### config.mk
export PLATFORM = ihp-sg13g2
export DESIGN_NAME = xadc_drp_scheduler
export DESIGN_NICKNAME = d
export VERILOG_FILES = /design/src/rtl/xadc_drp_scheduler.sv
export SDC_FILE = /design/constraint.sdc
export NUM_CORES = 1
export LEC_CHECK = 0
export ABC_CLOCK_PERIOD_IN_PS = 2100
export CORE_UTILIZATION = 30
export CTS_BUF_LIST = sg13g2_buf_16
export DETAILED_ROUTE_END_ITERATION = 6
export DONT_BUFFER_PORTS = 1
export RECOVER_POWER = 50
export SYNTH_ARGS = -nofsm -noshare
export SYNTH_HDL_FRONTEND = slang
export SYNTH_SLANG_ARGS = --single-unit
### constraint.sdc
create_clock -name i_clk -period 2.1 [get_ports i_clk]
set_clock_uncertainty 0.15 [all_clocks]
set_input_delay 0.21 -clock i_clk [delete_from_list [all_inputs] [get_ports i_clk]]
set_output_delay 0.21 -clock i_clk [all_outputs]
set_load 0.03 [all_outputs]
### src/rtl/xadc_drp_scheduler.sv
// xadc_drp_scheduler
// Round-robin DRP reader for the XADC aux channels. Each end-of-conversion
// starts one DRP read of the next channel in CH_ADDRS. Each channel keeps its
// latest 16-bit result. An optional deadband stops small code changes from
// rewriting a channel register. A read that gets no drdy within TIMEOUT cycles
// is abandoned and counted in a saturating error counter.
module xadc_drp_scheduler #(
  parameter int          NUM_CH   = 4,
  parameter logic [63:0] CH_ADDRS = 64'h0000_001F_1716_1514,
  parameter int          HYST     = 0,
  parameter int          TIMEOUT  = 63
) (
  input  logic                  i_clk,
  input  logic                  i_rst,
  input  logic                  i_eoc,
  output logic [6:0]            o_daddr,
  output logic                  o_den,
  input  logic [15:0]           i_drp_do,
  input  logic                  i_drp_drdy,
  output logic [16*NUM_CH-1:0]  o_ch_data,
  output logic                  o_upd_vld,
  output logic [2:0]            o_upd_ch,
  output logic [7:0]            o_err_cnt
);

  localparam int             IW       = (NUM_CH > 1) ? $clog2(NUM_CH) : 1;
  localparam logic [IW-1:0]  LAST_IDX = IW'(NUM_CH - 1);
  localparam logic [15:0]    TMO_LAST = 16'(TIMEOUT - 1);
  localparam logic [12:0]    HYST_C   = 13'(HYST);

  typedef enum logic [1:0] {
    IDLE,
    REQ,
    WAIT,
    STORE
  } state_t;

  state_t            state;
  state_t            state_nxt;

  logic [IW-1:0]     idx;
  logic [IW-1:0]     idx_next;
  logic              pending;
  logic [15:0]       timer;
  logic [15:0]       cap;
  logic [15:0]       ch_q [NUM_CH];
  logic [NUM_CH-1:0] written;

  logic              drdy_hit;
  logic              timeout_hit;
  logic [11:0]       new_code;
  logic [11:0]       old_code;
  logic [11:0]       diff;
  logic              do_update;

  // Read-completion events, next channel index and the deadband decision
  always_comb begin
    drdy_hit    = (state == WAIT) && i_drp_drdy;
    timeout_hit = (state == WAIT) && !i_drp_drdy && (timer == TMO_LAST);
    idx_next    = (idx == LAST_IDX) ? '0 : idx + IW'(1);
    new_code    = cap[15:4];
    old_code    = ch_q[idx][15:4];
    diff        = (new_code >= old_code) ? (new_code - old_code) : (old_code - new_code);
    do_update   = !written[idx] || (HYST == 0) || ({1'b0, diff} >= HYST_C);
  end

  // Next-state logic; den is asserted only while in REQ
  always_comb begin
    state_nxt = state;
    o_den     = 1'b0;
    case (state)
      IDLE: begin
        if (i_eoc || pending) begin
          state_nxt = REQ;
        end
      end
      REQ: begin
        o_den     = 1'b1;
        state_nxt = WAIT;
      end
      WAIT: begin
        if (i_drp_drdy) begin
          state_nxt = STORE;
        end else if (timer == TMO_LAST) begin
          state_nxt = IDLE;
        end
      end
      STORE: begin
        state_nxt = IDLE;
      end
      default: begin
        state_nxt = IDLE;
      end
    endcase
  end

  // State register
  always_ff @(posedge i_clk) begin
    if (i_rst) begin
      state <= IDLE;
    end else begin
      state <= state_nxt;
    end
  end

  // Transaction control: one-deep eoc memory, address latch, wait timer, data capture
  always_ff @(posedge i_clk) begin
    if (i_rst) begin
      pending <= 1'b0;
      o_daddr <= '0;
      timer   <= '0;
      cap     <= '0;
    end else begin
      if (state == IDLE) begin
        pending <= 1'b0;
      end else if (i_eoc) begin
        pending <= 1'b1;
      end
      if ((state == IDLE) && (state_nxt == REQ)) begin
        o_daddr <= CH_ADDRS[8*int'(idx) +: 7];
      end
      if (state == REQ) begin
        timer <= '0;
      end else if (state == WAIT) begin
        timer <= timer + 16'd1;
      end
      if (drdy_hit) begin
        cap <= i_drp_do;
      end
    end
  end

  // Channel index advance and saturating timeout counter
  always_ff @(posedge i_clk) begin
    if (i_rst) begin
      idx       <= '0;
      o_err_cnt <= '0;
    end else begin
      if (timeout_hit) begin
        if (o_err_cnt != 8'hFF) begin
          o_err_cnt <= o_err_cnt + 8'd1;
        end
        idx <= idx_next;
      end else if (state == STORE) begin
        idx <= idx_next;
      end
    end
  end

  // Channel result registers, first-write flags and the update strobe
  always_ff @(posedge i_clk) begin
    if (i_rst) begin
      for (int k = 0; k < NUM_CH; k++) begin
        ch_q[k] <= '0;
      end
      written   <= '0;
      o_upd_vld <= 1'b0;
      o_upd_ch  <= '0;
    end else begin
      o_upd_vld <= 1'b0;
      if ((state == STORE) && do_update) begin
        ch_q[idx]    <= cap;
        written[idx] <= 1'b1;
        o_upd_vld    <= 1'b1;
        o_upd_ch     <= 3'(idx);
      end
    end
  end

  for (genvar k = 0; k < NUM_CH; k++) begin : g_pack
    assign o_ch_data[16*k +: 16] = ch_q[k];
  end

endmodule

# Word level (Yosys, flattened, before mapping)
# Memories as Yosys holds them, arrays and structs flattened.
# Cells that the tools add are included.
# W data, S select, Z words.
# word_totals
reg_bits,55
mem_bits_rw,64
inputBits,20
out_inout_bits,84
wordCells,49
mem_count,1
# classes
addsub,3
eq_ne,7
n_shift,1
muxes,16
reduce_logical,12
# memory_table
name,depth,word_bits,rd,rd_clocked_by_memory_dff,wr,line_no,text
ch_q,4,16,4,0,4,46,logic [15:0] ch_q [NUM_CH];
# op_table
cell,n
$shiftx A64 B6 Y7 const A,1
$add A16 B1 Y16 const B,1
$eq A16 B6 Y1 const B,1
$mux W16,1
$reduce_or A16 Y1,1
$mux W2,7
$add A8 B1 Y8 const B,1
$ne A8 B8 Y1 const B,1
$pmux W2 S4,1
$mux W1,7
$eq A2 B2 Y1 const B,3
$eq A2 B1 Y1 const B,2
$logic_and A1 B1 Y1,4
$reduce_or A2 Y1,2
$add A2 B1 Y2 const B,1
$logic_not A2 Y1,1
$reduce_and A2 Y1,1
$reduce_bool A2 Y1,1
$logic_not A1 Y1,1
$logic_or A1 B1 Y1,1

# Depth between registers and ports, before layout
# logic_depth
word_depth,6
mapped_depth,8
mapped_depth_nobuf,5

# Least setup slack after synthesis
# Ideal clock, no wire load.
# synth_timing
kind,register to register
start,register o_err_cnt[1]
end,register o_err_cnt[5]
setup_time_ns,0.122
arrival_time_ns,1.047
required_ns,1.828
slack_ns,0.781
path_stages_with_launch,6
path_buffers,0
period_less_slack_ns,1.319
path_cell_list,dfrbpq_1 > nand4_1 > nor3_1 > nor4_2 > nand2_1 > mux2_1
# synth_via
elab_chain_len,2
word_cells_on_any_way,3
classes_between,add/sub (1); eq/ne (1); reduce/logical (1)
# synth_rtl
element,line_no,text
"start, declared",23,output logic [7:0] o_err_cnt
"start signal, assigned",141,o_err_cnt <= o_err_cnt + 8'd1;
"parallel branches: the longest is 2 deep, another holds $add A8 B1 Y8",n/a,
# Several ways; the timed one is not identified.
# A chain may end at the register's enable or synchronous reset.

==> summary by stage <==
Run status
The run finished, with violations left. The checks that failed: fanout limit.

STA
For this run, the top clock speed supported by timing is 556 MHz. For the pin with the worst max-slew slack, the measured transition is a little under 400 ps. The count of endpoints failing setup in the final report is 0. The final total negative setup slack is 0 ps. The number of failing hold endpoints at the final stage is 0. In this run the tightest slew margin relative to its limit is 0.842. After layout, the minimum clock period comes to 1800 ps. The max-fanout violation count is 1. Setup repair after global routing left no endpoint under its margin. The number of pins with negative max-slew slack in the final report is 0. The part of the cycle the worst path needs is 0.856. Setup slack closes at 302 ps.

Yosys
Counting every instance in the synthesized netlist gives 550. The synthesized design contains 115 register bits. After synthesis, the cell types taking the most area are sg13g2_dfrbpq_1 60%, sg13g2_nand2_1 11%, sg13g2_a21oi_1 7.2%, sg13g2_nand3_1 2.6%, sg13g2_buf_1 2.2%.

Of all cell types, the one taking the most synthesized area is sg13g2_dfrbpq_1. The post-synth design cell area is roughly 0.0094 mm². The count of cell types in the netlist is 32. The per-instance average area after synthesis is 17.2 µm². The fraction of synthesized cell area taken by the top area cell type is 0.596. The count of warnings emitted by yosys is 1. For this run, the register share of the synthesized area comes to 0.596.

Floorplanning
During I/O placement, the number of pins put on the boundary was 104. The overall die width is 212 µm. During tapcell insertion the tool placed 0 well taps. The vertical die dimension is between 200 and 250 µm.

The die covers 0.0451 mm². The core area is ~0.03 mm². In this run the core area contains 46 standard-cell rows. The initial utilization of the core area, before any placement, comes to 0.307.

Routing
The total wire length is 21400 µm. The total number of vias is 4097. For this run, the detailed router's first-pass iteration total came to 4. Dividing the detail-routed via count by the number of cells gives 5.46. The remaining number of nets flagged by the antenna check after routing is 0. The first routing iteration left approximately 230 violations.

Dividing the detail-routed wire length by the instance count gives 28.5 µm. The remaining design rule violation count is 0.

Clock network
Post-CTS timing repair inserted 0 buffers for setup. The tree built by TritonCTS fans out to 115 sinks. The clock tree buffer depth is 3. The clock reaches the later pin of the worst-skew pair after 290 ps. The number of clock buffers added by TritonCTS is 49. TritonCTS built the clock tree. The cell sitting at the root of the clock tree is a sg13g2_buf_16.

The H-tree was split into 5 levels. The register clock-pin slew on the reported worst setup and hold paths is 20 ps.

Final layout
Once layout is complete, the utilization of the core stands at 0.419. Leaving out fill and tap cells, the most frequent cell in the layout is sg13g2_nand2_1. Compared with the post-synthesis result, the final layout area differs by 36.7%.

The antenna diode count is 0. After the last flow step, the layout net total stands at 760. The ratio of cells with drive above 1 in the final layout is 0.0772. The library cells used most frequently in the layout, excluding fill and tap cells, are 147 x sg13g2_nand2_1, 115 x sg13g2_dfrbpq_1, 115 x sg13g2_tiehi.

Setup path
The largest delay contributor family on the critical path is buffers and inverters. Together, buffers and inverters on the worst path number 3. STA puts the critical path data required time at around 2100 ps. The cell type of the slowest stage on the worst timing path is sg13g2_dlygate4sd3_1.

The critical path class is flip-flop to flip-flop. For this run, the slowest stage of the critical path takes 390 ps. Traced cell by cell, the critical path runs through buf_1 > and2_1 > nand3_1 > buf_1 > nand2_1 > a21oi_1 > dlygate4sd3_1. In this run the worst path has a maximum fanout of 8. The worst setup path is launched from a flip-flop.

STA classifies the critical path endpoint as a flip-flop. For the worst setup path, the data arrival time is 1820 ps. By instance count, the cell type seen most on the critical path is sg13g2_buf_1.

GRT
The global-route wire length before repair is about 31000 µm. The number of antenna violations at the first check in global routing is 0. The number of global-route vias before repair is 4209.

The all-layer global routing usage is 0.0625. The largest net degree at the start of global routing is 89. For this run the aggregate overflow at the end of global routing stands at 0.

Power
The share of total power dissipated in sequential elements is 0.395. The clock network fraction of design power is 0.586. VDD sags by at most 14900 µV. Internal power comes to ~6.4 mW.

The total power is 7.66 mW. Of the total power, combinational logic draws 0.019. The leakage power total is 1210 nW. Of the total power, the share spent switching nets is 0.159. The switching component of the power is 1.22 mW.

Dividing total power by cell area gives a power density of roughly 590 mW/mm².

Placed design
The worst slack after detailed placement is 529 ps. The post-DP HPWL is around 14000 µm. The weighted congestion reported at the end of routability-driven placement is 0.495.

During placement, the flow inserted port buffers numbering 0.

Min path
The min-delay analysis places its worst path in the category input pin to flip-flop.

Run
The number of max-cap violations is 0.
layer usage:
layer / global-route usage / wire length (µm)
Metal2: 0.156 / 11500
Metal3: 0.0999 / 9580
Metal4: 0 / 264
Metal5: 0 / 0
metrics by stage:
step                      hold WS [ps]  area (µm²)  cells
after floorplan                    142       10300    667
after global placement             149       10100    650
after detailed placement           151       10100    650
after CTS                         24.9       12800    738
after global routing              57.9       12900    751
final                             32.8       12900    751
path summary, 6_finish.rpt:
check | startpoint | to | slack (ps) | cells after the start
setup / recovery | state[0]$_SDFF_PP0_ | ch_q[1][6]$_SDFFCE_PN0P_ | 300 | 7
hold / removal | i_drp_drdy | cap[14]$_SDFFE_PP0P_ | 30 | 3
setup reg to reg | state[0]$_SDFF_PP0_ | ch_q[1][6]$_SDFFCE_PN0P_ | 300 | 7
hold reg to reg | timer[5]$_SDFFE_PP0P_ | timer[5]$_SDFFE_PP0P_ | 180 | 2
Yosys cell counts, drive strengths merged:
cell type	count
a21o	2
nor3	7
and3	3
nor4	8
tiehi	1
a22oi	1
nand3b	3
buf	42
nor2	30
mux2	1
a21oi	75
xnor2	9
o21ai	23
or4	1
nor2b	7
inv	8
nand4	5
nand2	147
or2	1
xor2	9
dfrbpq	115
and2	3
nand3	27
tielo	1
nand2b	21
state kept, by name, summed over array words and instances (netlist names):
register	count
state	2
o_err_cnt	8
o_daddr	3
cap	16
timer	16
o_upd_vld	1
o_upd_ch	2
pending	1
idx	2
ch_q	64
power by group through the flow:
stage / logic [mW] / registers, mW / clock network [mW]
floorplan: 0.109 / 3.03 / 0
finish: 0.145 / 3.03 / 4.49
detailed placement: 0.0932 / 3.04 / 0
global route: 0.164 / 3.03 / 4.65
global placement: 0.0919 / 3.04 / 0
CTS: 0.140 / 3.03 / 4.52
timing repair:
| item | in CTS | in global routing |
|---|---|---|
| gates resized for setup | 0 | 0 |
| endpoints found under the hold margin | 98 | 0 |
| hold buffers | 26 | 0 |
final cells by class:
cell class | count | area [µm²]
fill | 1825 | 17900
timing repair buffer | 64 | 704
clock inverter | 13 | 70.8
tie | 119 | 864
inverter | 8 | 43.5
sequential | 115 | 5630
clock buffer | 49 | 2220
multi-input combinational | 383 | 3370
worst reg2reg max path, stage delays in order, from the launching register on:
cell	delay (ps)
sg13g2_dfrbpq_1	180
sg13g2_buf_1	150
sg13g2_and2_1	210
sg13g2_nand3_1	260
sg13g2_buf_1	210
sg13g2_nand2_1	80
sg13g2_a21oi_1	70
sg13g2_dlygate4sd3_1	390
logic make-up (layout without fill, tap and decap cells):
kind of cell,after synthesis,in the layout,synth area share
simple gates,263,263,0.230
flops,115,115,0.596
compound gates,101,101,0.0980
buf+inv,50,134,0.0448
xor+xnor,18,18,0.0277
other cells,2,119,0.00154
mux,1,1,0.00192
No activity file was read; power rests on OpenSTA's default activity.
